## src/rtl/rooth_defines.sv

```systemverilog
// Shared core-wide widths and ALU operand select codes.
`ifndef ROOTH_DEFINES_SV
`define ROOTH_DEFINES_SV

`define CPU_WIDTH         32
`define ALU_SRC_WIDTH     3

`define ALU_SRC_REG       3'd0
`define ALU_SRC_IMM       3'd1
`define ALU_SRC_FOUR_PC   3'd2
`define ALU_SRC_IMM_PC    3'd3
`define ALU_SRC_CSR_REG   3'd4
`define ALU_SRC_CSRIN_REG 3'd5
`define ALU_SRC_CSR_IMM   3'd6

`endif

```

## src/rtl/alu_opnd_stage_pkg.sv

```systemverilog
// Types and helpers shared by the operand stage and its forwarding lookup.
`include "rooth_defines.sv"

package alu_opnd_stage_pkg;

    localparam int REG_ADDR_W = 5;

    typedef struct packed {
        logic rs1;
        logic rs2;
    } opnd_use_t;

    // Which register sources an operand select code actually reads.
    function automatic opnd_use_t decode_use(input logic [`ALU_SRC_WIDTH-1:0] sel);
        opnd_use_t use_v;
        use_v.rs1 = 1'b0;
        use_v.rs2 = 1'b0;
        case (sel)
            `ALU_SRC_REG: begin
                use_v.rs1 = 1'b1;
                use_v.rs2 = 1'b1;
            end
            `ALU_SRC_IMM,
            `ALU_SRC_CSR_REG,
            `ALU_SRC_CSRIN_REG: use_v.rs1 = 1'b1;
            default: ;
        endcase
        return use_v;
    endfunction

endpackage

```

## src/rtl/alu_opnd_stage_fwd_lookup.sv

```systemverilog
// Priority forwarding lookup: the lowest-index matching channel wins, x0 never forwards.
import alu_opnd_stage_pkg::*;

module fwd_lookup #(
    parameter int N_FWD = 3,
    parameter int XLEN  = 32
) (
    input  logic [REG_ADDR_W-1:0]       addr_i,
    input  logic [XLEN-1:0]             reg_data_i,
    input  logic [N_FWD-1:0]            fwd_valid_i,
    input  logic [REG_ADDR_W*N_FWD-1:0] fwd_addr_i,
    input  logic [XLEN*N_FWD-1:0]       fwd_data_i,
    input  logic [N_FWD-1:0]            fwd_pend_i,
    output logic [XLEN-1:0]             data_o,
    output logic                        hit_o,
    output logic                        pend_o
);

    // Scan from the oldest channel down so younger matches overwrite older ones.
    always_comb begin
        data_o = reg_data_i;
        hit_o  = 1'b0;
        pend_o = 1'b0;
        for (int i = N_FWD - 1; i >= 0; i--) begin
            if ((addr_i != '0) && fwd_valid_i[i] &&
                (fwd_addr_i[REG_ADDR_W*i +: REG_ADDR_W] == addr_i)) begin
                data_o = fwd_data_i[XLEN*i +: XLEN];
                hit_o  = 1'b1;
                pend_o = fwd_pend_i[i];
            end
        end
    end

endmodule

```

## src/rtl/alu_opnd_stage.sv

```systemverilog
// ALU operand stage: forwards, selects and registers the operand pair behind a valid/ready handshake.
`include "rooth_defines.sv"

module alu_opnd_stage
    import alu_opnd_stage_pkg::*;
#(
    parameter int XLEN  = `CPU_WIDTH,
    parameter int N_FWD = 3,
    parameter int CNT_W = 4
) (
    input  logic                        clk,
    input  logic                        rst,
    input  logic                        flush_i,
    input  logic                        in_valid_i,
    output logic                        in_ready_o,
    input  logic [`ALU_SRC_WIDTH-1:0]   alu_src_sel_i,
    input  logic [REG_ADDR_W-1:0]       rs1_addr_i,
    input  logic [REG_ADDR_W-1:0]       rs2_addr_i,
    input  logic [XLEN-1:0]             reg1_rd_data_i,
    input  logic [XLEN-1:0]             reg2_rd_data_i,
    input  logic [XLEN-1:0]             csr_rd_data_i,
    input  logic [XLEN-1:0]             imm_i,
    input  logic [XLEN-1:0]             curr_pc_i,
    input  logic [N_FWD-1:0]            fwd_valid_i,
    input  logic [REG_ADDR_W*N_FWD-1:0] fwd_addr_i,
    input  logic [XLEN*N_FWD-1:0]       fwd_data_i,
    input  logic [N_FWD-1:0]            fwd_pend_i,
    output logic                        out_valid_o,
    input  logic                        out_ready_i,
    output logic [XLEN-1:0]             alu_src1_o,
    output logic [XLEN-1:0]             alu_src2_o,
    output logic                        hazard_stall_o,
    output logic [CNT_W-1:0]            stall_cnt_o
);

    logic [XLEN-1:0]  r1, r2;
    logic             r1_hit, r2_hit;
    logic             r1_pend, r2_pend;
    opnd_use_t        opnd_use;
    logic             hazard;
    logic             accept;

    logic [XLEN-1:0]  opnd1, opnd2;

    logic             out_valid_d,  out_valid_q;
    logic [XLEN-1:0]  alu_src1_d,   alu_src1_q;
    logic [XLEN-1:0]  alu_src2_d,   alu_src2_q;
    logic [CNT_W-1:0] stall_cnt_d,  stall_cnt_q;

    fwd_lookup #(
        .N_FWD (N_FWD),
        .XLEN  (XLEN)
    ) u_fwd_rs1 (
        .addr_i      (rs1_addr_i),
        .reg_data_i  (reg1_rd_data_i),
        .fwd_valid_i (fwd_valid_i),
        .fwd_addr_i  (fwd_addr_i),
        .fwd_data_i  (fwd_data_i),
        .fwd_pend_i  (fwd_pend_i),
        .data_o      (r1),
        .hit_o       (r1_hit),
        .pend_o      (r1_pend)
    );

    fwd_lookup #(
        .N_FWD (N_FWD),
        .XLEN  (XLEN)
    ) u_fwd_rs2 (
        .addr_i      (rs2_addr_i),
        .reg_data_i  (reg2_rd_data_i),
        .fwd_valid_i (fwd_valid_i),
        .fwd_addr_i  (fwd_addr_i),
        .fwd_data_i  (fwd_data_i),
        .fwd_pend_i  (fwd_pend_i),
        .data_o      (r2),
        .hit_o       (r2_hit),
        .pend_o      (r2_pend)
    );

    // Only a source the selected operation reads can stall it; pend is already
    // restricted to the winning channel, so older pending producers are ignored.
    always_comb begin
        opnd_use = decode_use(alu_src_sel_i);
        hazard   = in_valid_i &&
                   ((opnd_use.rs1 && r1_hit && r1_pend) ||
                    (opnd_use.rs2 && r2_hit && r2_pend));
        in_ready_o = (!out_valid_q || out_ready_i) && !hazard && !flush_i;
        accept     = in_valid_i && in_ready_o;
    end

    always_comb begin
        opnd1 = r1;
        opnd2 = r2;
        case (alu_src_sel_i)
            `ALU_SRC_REG: begin
                opnd1 = r1;
                opnd2 = r2;
            end
            `ALU_SRC_IMM: begin
                opnd1 = r1;
                opnd2 = imm_i;
            end
            `ALU_SRC_FOUR_PC: begin
                opnd1 = XLEN'(4);
                opnd2 = curr_pc_i;
            end
            `ALU_SRC_IMM_PC: begin
                opnd1 = curr_pc_i;
                opnd2 = imm_i;
            end
            `ALU_SRC_CSR_REG: begin
                opnd1 = r1;
                opnd2 = csr_rd_data_i;
            end
            `ALU_SRC_CSRIN_REG: begin
                opnd1 = ~r1;
                opnd2 = csr_rd_data_i;
            end
            `ALU_SRC_CSR_IMM: begin
                opnd1 = csr_rd_data_i;
                opnd2 = imm_i;
            end
            default: begin
                opnd1 = r1;
                opnd2 = r2;
            end
        endcase
    end

    // Flush only drops the valid bit; operand registers keep their last contents.
    always_comb begin
        out_valid_d = out_valid_q;
        alu_src1_d  = alu_src1_q;
        alu_src2_d  = alu_src2_q;
        if (flush_i) begin
            out_valid_d = 1'b0;
        end else if (accept) begin
            out_valid_d = 1'b1;
            alu_src1_d  = opnd1;
            alu_src2_d  = opnd2;
        end else if (out_ready_i) begin
            out_valid_d = 1'b0;
        end
    end

    always_comb begin
        stall_cnt_d = '0;
        if (hazard && !flush_i) begin
            if (stall_cnt_q == {CNT_W{1'b1}}) begin
                stall_cnt_d = stall_cnt_q;
            end else begin
                stall_cnt_d = stall_cnt_q + 1'b1;
            end
        end
    end

    always_ff @(posedge clk or posedge rst) begin
        if (rst) begin
            out_valid_q <= 1'b0;
            alu_src1_q  <= '0;
            alu_src2_q  <= '0;
            stall_cnt_q <= '0;
        end else begin
            out_valid_q <= out_valid_d;
            alu_src1_q  <= alu_src1_d;
            alu_src2_q  <= alu_src2_d;
            stall_cnt_q <= stall_cnt_d;
        end
    end

    assign out_valid_o    = out_valid_q;
    assign alu_src1_o     = alu_src1_q;
    assign alu_src2_o     = alu_src2_q;
    assign hazard_stall_o = hazard;
    assign stall_cnt_o    = stall_cnt_q;

endmodule

```

## config.mk

```make
export PLATFORM = ihp-sg13g2
export DESIGN_NAME = alu_opnd_stage
export DESIGN_NICKNAME = d
export VERILOG_FILES = /design/src/rtl/alu_opnd_stage_pkg.sv /design/src/rtl/alu_opnd_stage_fwd_lookup.sv /design/src/rtl/alu_opnd_stage.sv
export VERILOG_INCLUDE_DIRS = /design/src /design/src/rtl
export SDC_FILE = /design/constraint.sdc
export NUM_CORES = 1
export LEC_CHECK = 0
export BUFFER_PORTS_ARGS = -buffer_cell sg13g2_buf_2
export CORE_MARGIN = 25
export CORE_UTILIZATION = 45
export CTS_CLUSTER_SIZE = 8
export DETAILED_ROUTE_END_ITERATION = 16
export GPL_TIMING_DRIVEN = 0
export PLACE_DENSITY_LB_ADDON = 0.3
export REMOVE_ABC_BUFFERS = 1
export SYNTH_ARGS = -nofsm -noshare
export SYNTH_HDL_FRONTEND = slang
export SYNTH_SLANG_ARGS = --single-unit
```

## constraint.sdc

```tcl
create_clock -name clk -period 3.6 [get_ports clk]
set_input_delay 0.36 -clock clk [delete_from_list [all_inputs] [get_ports clk]]
set_output_delay 0.36 -clock clk [all_outputs]
set_load 0.05 [all_outputs]
```

Word level (Yosys, flattened, before mapping)
Index checks and enable logic that the tools add are counted.
{ "totals": {"reg_bits": 69, "wordCells": 82, "output_inout_bits": 71, "in_bits": 295} }
{ "op_classes": {"add_sub_neg": 1, "bitwise": 2, "n_mux": 27, "n_eq_ne": 14, "n_reduce_logical": 34} }
{ "ops": {"columns": ["cell", "count"], "rows": [
  ["two-way mux 32 bit", 6],
  ["one-hot mux 32 bit (4 select lines)", 1],
  ["one-hot mux 32 bit (3 select lines)", 1],
  ["NOT 32 bit", 1],
  ["== test 5 bit", 6],
  ["logical AND 1 bit", 21],
  ["two-way mux 1 bit", 17],
  ["nonzero test 5 bit", 2],
  ["== test 3 bit, second input constant", 3],
  ["two-way mux 4 bit", 2],
  ["== test 3 x 2 -> 1 bit, second input constant", 2],
  ["adder 4 x 1 -> 4 bit, second input constant", 1],
  ["== test 4 bit, second input constant", 1],
  ["OR reduction 4 bit", 1],
  ["== test 3 x 1 -> 1 bit, second input constant", 1],
  ["zero test 1 bit", 3],
  ["zero test 3 bit", 1],
  ["nonzero test 3 bit", 1],
  ["OR reduction 3 bit", 1],
  ["logical OR 1 bit", 2],
  ["inequality test 2 bit, second input constant", 1],
  ["AND reduction 2 bit", 1],
  ["OR reduction 2 bit", 1],
  ["NOT 1 bit", 1]
]} }

Longest topological paths before layout
Gate-level depths: netlist of run 1.
{ "depth": {"ltp_word": 16, "ltp_mapped": 13, "ltp_nobuf": 8} }

Hierarchy
From an unflattened synthesis of run 1, not the netlist that was laid out.
{ "hier_totals": {"cells_unflattened": 1156, "hier_area_um2": 14924.5} }
{ "by_module_without_submodules": {"columns": ["mod", "n_inst", "area_per_inst_um2", "seq_area_each_um2", "cells_each"], "rows": [
  ["alu_opnd_stage", 1, 10254.3, 3380.2, 706],
  ["fwd_lookup", 2, 2335.1, 0.0, 225]
]} }

Worst setup path before layout of run 1
Ideal clock, no wire load.
{ "synth_timing": {"path_type": "input-to-output", "startpoint": "input port rs2_addr_i[2]", "endpoint": "output port in_ready_o", "slack_ps": 1536, "t_arrival_ps": 1704, "path_buffers": 1, "t_required_ps": 3240, "path_stages": 9, "cell_sequence": "nor4_1 nor2b_2 or4_1 buf_4 mux2_1 mux2_1 a22oi_1 nor2b_2 nor2b_1"} }
{ "synth_via": {"elab_chain_cells": 13, "word_cells_on_any_way": 23, "classes_between": "eq/ne: 3; mux: 6; reduce/logical: 14"} }
{ "synth_lines": {"columns": ["element", "line_no", "rtl"], "rows": [
  ["from (decl)", "alu_opnd_stage.sv:18", "input logic [REG_ADDR_W-1:0] rs2_addr_i,"],
  ["nonzero test 5 bit", "alu_opnd_stage_fwd_lookup.sv:25", "if ((addr_i != '0) && fwd_valid_i[i] &&"],
  ["logical AND 1 bit (2 in a row)", "alu_opnd_stage_fwd_lookup.sv:25", null],
  ["two-way mux 1 bit (3 in a row)", "alu_opnd_stage_fwd_lookup.sv:25", null],
  ["logical AND 1 bit", "alu_opnd_stage.sv:86", "(opnd_use.rs2 && r2_hit && r2_pend));"],
  ["logical AND 1 bit *", "alu_opnd_stage.sv:86", null],
  ["logical OR 1 bit *", "alu_opnd_stage.sv:85", "((opnd_use.rs1 && r1_hit && r1_pend) ||"],
  ["logical AND 1 bit *", "alu_opnd_stage.sv:84", "hazard = in_valid_i &&"],
  ["named net hazard_stall_o", "alu_opnd_stage.sv:32", "output logic hazard_stall_o,"],
  ["zero test 1 bit *", "alu_opnd_stage.sv:87", "in_ready_o = (!out_valid_q || out_ready_i) && !hazard && !flush_i;"],
  ["logical AND 1 bit * (2 in a row)", "alu_opnd_stage.sv:87", null],
  ["to (decl)", "alu_opnd_stage.sv:15", "output logic in_ready_o,"]
]} }
The timed path passes the listed nets; every way through them passes the cells marked *.

Worst setup path after layout of run 1
{ "layout_timing": {"startpoint": "input port alu_src_sel_i[2]", "endpoint": "register alu_src1_q[17] (netlist: alu_src1_o[17])"} }
{ "layout_via": {"elab_chain_cells": 12, "word_cells_on_any_way": 22, "classes_between": "eq/ne: 6; mux: 3; reduce/logical: 13"} }
{ "layout_lines": {"columns": ["element", "line_no", "rtl"], "rows": [
  ["from (decl)", "alu_opnd_stage.sv:16", "input logic [`ALU_SRC_WIDTH-1:0] alu_src_sel_i,"],
  ["== test 3 bit (tied with other cells)", "alu_opnd_stage_pkg.sv:18, alu_opnd_stage.sv:94", null],
  ["OR reduction 4 bit (no source line)", null, null],
  ["two-way mux 1 bit", "alu_opnd_stage_pkg.sv:18", "case (sel)"],
  ["logical AND 1 bit (2 in a row)", "alu_opnd_stage.sv:85", null],
  ["logical OR 1 bit", "alu_opnd_stage.sv:85", null],
  ["logical AND 1 bit", "alu_opnd_stage.sv:84", null],
  ["zero test 1 bit", "alu_opnd_stage.sv:87", null],
  ["logical AND 1 bit (2 in a row)", "alu_opnd_stage.sv:87", null],
  ["logical AND 1 bit", "alu_opnd_stage.sv:88", "accept = in_valid_i && in_ready_o;"],
  ["AND reduction 2 bit (no source line)", null, null],
  ["to (signal assigned)", "alu_opnd_stage.sv:165", "alu_src1_q <= alu_src1_d;"],
  ["to (decl)", "alu_opnd_stage.sv:46", "logic [XLEN-1:0] alu_src1_d, alu_src1_q;"]
]} }
Parallel ways exist; a longest one is shown, timed or not.
A chain may end at the register's enable or synchronous reset.

==> summary.md, run 1 <==
| Metric | Value |
|---|---|
| Area occupied by multi-input gates | 8420 µm² |
| Proportion of layout cells with a drive suffix above 1 | 31.6% |
| DR WL/cell | 38.9 µm |
| Chip height | 218 µm |
| Compound-Gate Fraction of Synth Area | 21.5% |
| Overall routing resource usage | 13.8% |
| Register area share after synthesis | 26.5% |
| First-pass GRT wire length | 71700 µm |
| Post-synthesis cell count | 876 |
| Metal4 wire len | 3470 µm |
| Critical Path AT | 2.88 ns |
| Post-CTS Setup Bufs | 0 |
| Max Buffers Root-to-Sink | 2 |
| Vias in the first global route | 8924 |
| ANT nets after route | 0 |
| Max-fanout violation count | 1 |
| Crit path max fanout | 8 |
| Crit share post-route | 75.1% |
| Top_reg_cell synth | dfrbpq_1 |
| Num rows | 44 |
| Most frequent cells in the layout | buf_2 (365), mux2_1 (161), nor2_1 (133), a21oi_1 (131), buf_1 (128) |
| Resize count post-CTS | 0 |
| # diodes | 0 |
| Min setup slack post-route | 0.897 ns |
| Setup WS pre-CTS | 0.567 ns |
| XOR/XNOR share of the synthesized area | 3.30% |
| DRT Metal2 WL | 23400 µm |
| Nets | 1598 |
| Hold_buf cts | 0 |
| Min-delay worst type | input pin to flop |
| Min Hold Slack | 0.287 ns |
| Clk slew on worst S/H paths | 0.03 ns |
| Post-route DRC | 0 |
| Post-synthesis mux area share | 22.9% |
| # Taps | 0 |
| Status | complete, but fails checks |
| Main combinational cell family by area after synthesis | multiplexers |
| Largest net degree at the start of global routing | 17 |
| Max H-tree Level | 4 |
| CTS sink count | 69 |
| Crit start category | input pin |
| Lkg Pwr | 796 nW |
| Max transition margin | 85.2% |
| Flop2flop setup slack | 1.98 ns |
| Fin. max-slew vios | 0 |
| Clock Latency Late Sink | 0.30 ns |
| Port buffer count | 365 |
| Synth cell types | 32 |
| Fmax | 370 MHz |
| WS Path Type | input pin to flop |
| Synth Warn # | 1 |
| Mean area per synthesized cell | 14.6 µm² |
| Core ar. | 27900 µm² |
| Commonest non-fill, non-tap cell in the layout | buf_2 |
| Via Count | 8714 |
| Cts bufs inserted | 17 |
| Global route overflow | 0 |
| FILL cells | 1560 |
| Area delta synth->final | 32.5% |
| Failing checks | fanout limit |
| FF+latch area | 3380 µm² |
| CP required | 3.78 ns |
| Max Clock Skew | 0.00286 ns |
| PD cells | 185 nW/µm² |
| Die ar. | 47700 µm² |
| Initial antenna violation count | 0 |
| Final wirelength | 51000 µm |
| Final Setup Violations | 0 |
| Max_cap viols | 0 |
| Starting DRT DRC Count | 615 |
| Core Util, Final | 60.7% |
| Simple-Gate Fraction of Synth Area | 18.3% |
| Cell Area, Synth | 12800 µm² |
| Min Tclk post-route | 2.70 ns |
| Hold Fails Final Rpt | 0 |
| Crit end category | flop |
| TritonCTS clock tree | built |
| GP Congestion | 0.627 |
| Maximum VDD drop | 3.92 mV |
| Die X-Extent | 218 µm |
| Final HPWL DP | 42300 µm |
| Metal3 wire len | 24000 µm |
| Clock root buffer | buf_8 |
| 1st-pass router iterations | 5 |
| Vias per cell | 6.64 |
| Starting Density | 45.8% |
| RSZ-0062 raised after global routing | no |
| Worst Tran Pin Value | 0.371 ns |
| I/O Pins | 366 |
| Yosys reg bits | 69 |
## stage by stage
step,TNS [ns],area [µm²],power [W],instances
2_1_floorplan,-138.61,11900,0.00178,791
3_5_place_dp,0,16100,0.00215,1284
3_3_place_gp,-298.53,15200,0.00214,1156
6_report,0,16900,0.00313,1312
5_1_grt,0,16900,0.00324,1312
4_1_cts,0,16900,0.00314,1312
## area by class of cell
cell class / count / area share, %
multi-input combinational: 711 / 49.8
clock inverter: 11 / 0.354
timing repair buffer: 493 / 25.1
sequential: 69 / 20.0
inverter: 11 / 0.354
clock buffer: 17 / 4.43
## worst max-delay path, cell delays in order
cell and delay (ns):
buf_2 0.06, buf_1 0.16, buf_1 0.20, nor2b_1 0.13, buf_1 0.18, buf_1 0.29
buf_1 0.26, nand2_1 0.13, nor2_1 0.23, buf_1 0.27, buf_1 0.29, nor2_1 0.08
a21oi_1 0.10, nor3_2 0.06, a21oi_1 0.08
## cell usage after synthesis (3+ instances only)
cell / n / area share [%]
dfrbpq_1: 69 / 26
buf_1: 56 / 3.2
nor2b_1: 38 / 2.7
o21ai_1: 36 / 2.6
xor2_1: 12 / 1.4
or4_1: 5 / 0.57
buf_4: 5 / 0.57
xnor2_1: 17 / 1.9
and2_1: 4 / 0.28
and3_1: 3 / 0.30
nor2_1: 133 / 7.6
nand3_1: 6 / 0.43
nor3_2: 29 / 3.7
nor3_1: 5 / 0.36
buf_2: 10 / 0.71
inv_1: 11 / 0.47
buf_8: 14 / 2.6
a22oi_1: 65 / 5.5
a21oi_1: 131 / 9.3
nand4_1: 7 / 0.60
nand2_1: 10 / 0.57
mux2_1: 161 / 23
a221oi_1: 34 / 3.9
## sequential cells by signal (all words and copies together) (netlist names)
name and cells:
stall_cnt_o 4, alu_src2_o 32, alu_src1_o 32, out_valid_o 1
## path summary, 6_finish.rpt
path	start	cells after the start	end
max	alu_src_sel_i[2]	15	alu_src1_o[17]
min	out_ready_i	3	out_valid_o
max reg2reg	out_valid_o	10	alu_src2_o[0]
min reg2reg	alu_src1_o[0]	2	alu_src1_o[0]
max in group asynchronous	rst	6	alu_src2_o[3]
min in group asynchronous	rst	3	alu_src1_o[2]
## cells by family (layout without fill, tap and decap cells)
kind of cell    count (synthesis)  after routing
mux                           161            161
xor+xnor                       29             29
simple gates                  253            253
buf+inv                        96            532
flops                          69             69
compound gates                268            268
## per-layer routing
metal | track usage [%] | vias to the layer above | share of wire, %
Metal1 | - | 4125 | -
Metal4 | 1.13 | 12 | 6.8
Metal5 | 0.189 | - | 0.40
Metal2 | 31.6 | 4148 | 46
Metal3 | 23.2 | 429 | 47
## report_power, final
| part | switching, W | internal, W | total (W) |
|---|---|---|---|
| registers | 0.0000459 | 0.00119 | 0.00123 |
| logic | 0.000577 | 0.000345 | 0.000922 |
| clock network | 0.000301 | 0.000674 | 0.000976 |
| total | 0.000925 | 0.00221 | 0.00313 |
Note: power is estimated with default switching activity, not from simulation.
==> inputs of run 2 (changes only) <==
clock period = 2.6 ns   (was 3.6 ns; I/O delays follow)
==> summary.md, run 2 (synthesized netlist as in run 1, its figures left out) <==
| Metric | Value |
|---|---|
| Lkg Pwr | 794 nW |
| Starting Density | 45.8% |
| Hold_buf cts | 0 |
| Hold Path Cell Cnt | 3 |
| Die ar. | 47700 µm² |
| Area delta synth->final | 32.6% |
| Starting DRT DRC Count | 587 |
| Post-route insts no fill | 1311 |
| Critical Path AT | 2.58 ns |
| Most frequent cells in the layout | buf_2 (371), mux2_1 (161), nor2_1 (133), a21oi_1 (131), buf_1 (120) |
| 1st-pass router iterations | 5 |
| Post-CTS Setup Bufs | 0 |
| # Taps | 0 |
| Setup WS pre-CTS | -0.333 ns |
| Fin. max-slew vios | 0 |
| Total placed cells including tap cells | 1284 |
| Crit share post-route | 92.5% |
| Max H-tree Level | 4 |
| Max-fanout violation count | 1 |
| Vias per cell | 6.64 |
| Min Hold Slack | 0.188 ns |
| Crit end category | flop |
| Core ar. | 27900 µm² |
| Max_cap viols | 0 |
| Hold Fails Final Rpt | 0 |
| First-pass GRT wire length | 71700 µm |
| PD cells | 256 nW/µm² |
| Worst Tran Pin Value | 0.375 ns |
| # diodes | 0 |
| Final wirelength | 51100 µm |
| TritonCTS clock tree | built |
| Max Buffers Root-to-Sink | 2 |
| Initial antenna violation count | 0 |
| Via Count | 8710 |
| Final Cell Area | 16900 µm² |
| Fmax | 416 MHz |
| Maximum VDD drop | 6.29 mV |
| Die X-Extent | 218 µm |
| Dpl cell area | 16100 µm² |
| Reg2reg path depth | 10 |
| Cts bufs inserted | 17 |
| Metal4 wire len | 3220 µm |
| CP required | 2.77 ns |
| GP Congestion | 0.627 |
| Global route overflow | 0 |
| Max Clock Skew | 0.00283 ns |
| ANT nets after route | 0 |
| Max transition margin | 85.0% |
| Port buffer count | 365 |
| Final Setup Violations | 0 |
| Min Tclk post-route | 2.40 ns |
| Clock Latency Late Sink | 0.30 ns |
| Metal3 wire len | 24000 µm |
| Clk slew on worst S/H paths | 0.03 ns |
| Chip height | 218 µm |
| Crit start category | input pin |
| Proportion of layout cells with a drive suffix above 1 | 32.1% |
| Vias in the first global route | 8924 |
| Crit path max fanout | 8 |
| WS Path Type | input pin to flop |
| DR WL/cell | 38.9 µm |
| CTS sink count | 69 |
| Min setup slack post-route | 0.196 ns |
| Commonest non-fill, non-tap cell in the layout | buf_2 |
| Largest net degree at the start of global routing | 17 |
| RSZ-0062 raised after global routing | no |
| DRT Metal2 WL | 23600 µm |
| Resize count post-CTS | 0 |
| Final HPWL DP | 42300 µm |
| Post-route DRC | 0 |
| Core Util, Final | 60.7% |
| Failing checks | fanout limit |
| Clock root buffer | buf_8 |
| Min-delay worst type | input pin to flop |
| Num rows | 44 |
| Nets | 1597 |
| Overall routing resource usage | 13.8% |
| Status | complete, but fails checks |
| I/O Pins | 366 |
run 2: final timing paths:
kind	start	to	slack (ns)
max	alu_src_sel_i[2]	alu_src1_o[17]	0.20
min	out_ready_i	out_valid_o	0.19
max reg2reg	out_valid_o	alu_src1_o[6]	0.96
min reg2reg	alu_src1_o[0]	alu_src1_o[0]	0.30
max in group asynchronous	rst	alu_src2_o[3]	1.44
min in group asynchronous	rst	alu_src1_o[2]	0.30
run 2: final cells by class:
class                      instances  area, µm²
timing repair buffer             492       4250
sequential                        69       3380
clock buffer                      17        749
fill                            1564      10900
inverter                          11       59.9
clock inverter                    11       59.9
multi-input combinational        711       8420
run 2: routing by layer:
layer / share of wire (%) / GRT usage (%) / vias up
Metal1: - / - / 4125
Metal2: 46 / 31.6 / 4153
Metal3: 47 / 23.2 / 417
Metal4: 6.3 / 1.13 / 15
Metal5: 0.49 / 0.189 / -
run 2: stage by stage:
stage	setup TNS (ns)	total power (W)
finish	0	0.00434
global route	0	0.00448
CTS	0	0.00434
detailed placement	-9.94	0.00298
global placement	-357.23	0.00297
floorplan	-197.11	0.00247
run 2: worst max-delay path, cell delays in order:
cell,delay (ns)
buf_2,0.06
buf_1,0.15
buf_1,0.20
nor2b_1,0.14
buf_1,0.17
buf_2,0.21
buf_1,0.23
nand2_1,0.13
nor2_1,0.23
buf_1,0.27
buf_2,0.23
nor2_1,0.06
a21oi_1,0.09
nor3_2,0.06
a21oi_1,0.08
run 2: power by group:
part / switching (W) / internal, W
clock: 0.000418 / 0.000933
sequential: 0.0000636 / 0.00165
combinational: 0.000800 / 0.000478
total: 0.00128 / 0.00306
==> inputs of run 3 (changes only) <==
SLEW_MARGIN = 20   (was default)
SYNTH_HIERARCHICAL = 1   (was default)
==> summary.md, run 3 <==
| Metric | Value |
|---|---|
| Max_cap viols | 0 |
| Area delta synth->final | 31.4% |
| Max-fanout violation count | 1 |
| Clock Latency Late Sink | 0.30 ns |
| Hold Fails Final Rpt | 0 |
| DR WL/cell | 41.9 µm |
| Worst Tran Pin Value | 0.327 ns |
| Status | complete, but fails checks |
| Largest net degree at the start of global routing | 17 |
| Starting DRT DRC Count | 1352 |
| Synth Warn # | 5 |
| Crit start category | input pin |
| CTS sink count | 69 |
| DRT Metal2 WL | 27900 µm |
| Yosys reg bits | 69 |
| Total placed cells including tap cells | 1593 |
| Register area share after synthesis | 22.6% |
| Largest area contributor in the netlist | dfrbpq_1 |
| # Taps | 0 |
| PD cells | 237 nW/µm² |
| Vias in the first global route | 11400 |
| Cell Area, Synth | 14900 µm² |
| Fmax | 392 MHz |
| Final Setup Violations | 0 |
| Die ar. | 53900 µm² |
| Core ar. | 32200 µm² |
| Final wirelength | 68200 µm |
| Initial antenna violation count | 0 |
| Fin. max-slew vios | 0 |
| WS Path Type | input pin to flop |
| CP required | 2.78 ns |
| Cts bufs inserted | 17 |
| Worst-path cell chain | buf_2 -> nor4_2 -> a221oi_1 -> buf_4 -> nand2_2 -> buf_2 -> buf_4 -> nand4_1 -> a22oi_1 -> and2_1 -> nand3_1 -> buf_4 -> buf_2 -> and2_2 -> buf_2 -> buf_4 -> mux2_1 |
| Top post-synthesis cells by area | dfrbpq_1 (23%), o21ai_1 (12%), a221oi_1 (9.7%) |
| Largest stage delay, worst path | 0.20 ns |
| Crit end category | flop |
| Clock root buffer | buf_8 |
| Family with the most delay on the worst path | buffers and inverters |
| Chip height | 232 µm |
| Post-route insts no fill | 1629 |
| Port buffer count | 365 |
| Buf/Inv on CP | 8 |
| Nets | 1915 |
| I/O Pins | 366 |
| Most frequent cells in the layout | buf_2 (381), o21ai_1 (191), buf_1 (183), nand2_1 (113), a221oi_1 (100) |
| Critical Path AT | 2.73 ns |
| Post-route DRC | 0 |
| Via Count | 11900 |
| Metal3 wire len | 32000 µm |
| Cell with the most instances after synthesis | o21ai_1 |
| Flop2flop setup slack | 1.03 ns |
| Min Tclk post-route | 2.55 ns |
| Maximum VDD drop | 12.4 mV |
| Top_reg_cell synth | dfrbpq_1 |
| Final HPWL DP | 56600 µm |
| Mean area per synthesized cell | 12.9 µm² |
| 1st-pass router iterations | 5 |
| ANT nets after route | 0 |
| Post-synthesis cell count | 1156 |
| Min-delay worst type | input pin to flop |
| Failing checks | fanout limit |
| Commonest non-fill, non-tap cell in the layout | buf_2 |
| # diodes | 0 |
| Crit path max fanout | 8 |
| GP Congestion | 0.639 |
| Num rows | 47 |
| Die X-Extent | 232 µm |
| Global route overflow | 0 |
| CP max-delay cell | nor4_2 |
| Synth top cells by count | o21ai_1 (191), nand2_1 (114), a221oi_1 (100) |
| Hold_buf cts | 0 |
| Max H-tree Level | 4 |
| Overall routing resource usage | 16.1% |
| Starting Density | 46.3% |
| Max Buffers Root-to-Sink | 2 |
| Core Util, Final | 60.9% |
| Proportion of layout cells with a drive suffix above 1 | 26.2% |
| Yosys top cell area share | 22.6% |
| Metal4 wire len | 7620 µm |
| Synth cell types | 31 |
| First-pass GRT wire length | 95100 µm |
| Max Clock Skew | 0.00277 ns |
| Crit share post-route | 98.1% |
| Vias per cell | 7.32 |
| Clk slew on worst S/H paths | 0.03 ns |
| Max transition margin | 87.0% |
| TritonCTS clock tree | built |
| Lkg Pwr | 902 nW |
run 3: what timing repair did:
| action | CTS | global route |
|---|---|---|
| setup buffers | 14 | 3 |
| gates resized for setup | 49 | 3 |
| pin swaps | 7 | 5 |
| endpoints found under the setup margin | 67 | 34 |
run 3: cells by family (layout without fill, tap and decap cells):
family	count (synthesis)	in the layout	share of synthesized area [%]
buffers and inverters	149	622	8.25
DFF	69	69	22.6
AOI/OAI and AO/OA	414	414	29.1
xor gates and xnor gates	58	58	5.64
and+or+nand+nor	400	400	26.3
muxes	66	66	8.02
run 3: stage by stage:
stage	total power [W]	TNS, ns	cell area, µm²	hold slack, ns	setup WS (ns)
finish	0.00465	0	19600	0.198	0.0494
CTS	0.00463	0	19600	0.165	0.0380
global route	0.00480	-0.0722	19600	0.174	-0.0284
detailed placement	0.00323	-91.50	18600	0.273	-1.61
global placement	0.00317	-341.66	17100	0.271	-5.12
floorplan	0.00258	-101.99	13800	0.412	-1.60
run 3: path summary, 6_finish.rpt:
check	from	endpoint	depth (start not counted)
worst min-delay path	flush_i	out_valid_o	3
worst min register to register	alu_src1_o[29]	alu_src1_o[29]	2
worst max-delay path	rs2_addr_i[3]	alu_src2_o[31]	17
worst max register to register	out_valid_o	alu_src2_o[31]	8
min in group asynchronous	rst	alu_src2_o[13]	3
max in group asynchronous	rst	alu_src1_o[5]	5
run 3: power by group:
group	internal [W]	total (W)	switching, W
Sequential	0.00168	0.00176	0.0000712
Combinational	0.000553	0.00151	0.000953
Clock	0.000934	0.00139	0.000454
Total	0.00317	0.00465	0.00148
run 3: worst register-to-register path, stage by stage (launching register included):
cell and delay, ns:
dfrbpq_1 0.18, nand2b_1 0.05, and4_2 0.22, buf_4 0.14
buf_2 0.15, and2_2 0.21, buf_2 0.15, buf_4 0.15
mux2_1 0.18
run 3: area by class of cell:
cell class | instances | area, µm²
Inverter | 14 | 76.2
Clock buffer | 17 | 749
Fill cell | 1826 | 12600
Multi-Input combinational cell | 938 | 10300
Sequential cell | 69 | 3380
Clock inverter | 11 | 59.9
Timing Repair Buffer | 580 | 5030
run 3: metal layers:
layer | up-vias | share of wire (%) | global-route usage [%]
Metal4 | 63 | 11 | 1.85
Metal3 | 1015 | 47 | 27.2
Metal1 | 5298 | - | -
Metal5 | - | 0.95 | 0.281
Metal2 | 5549 | 41 | 36.3
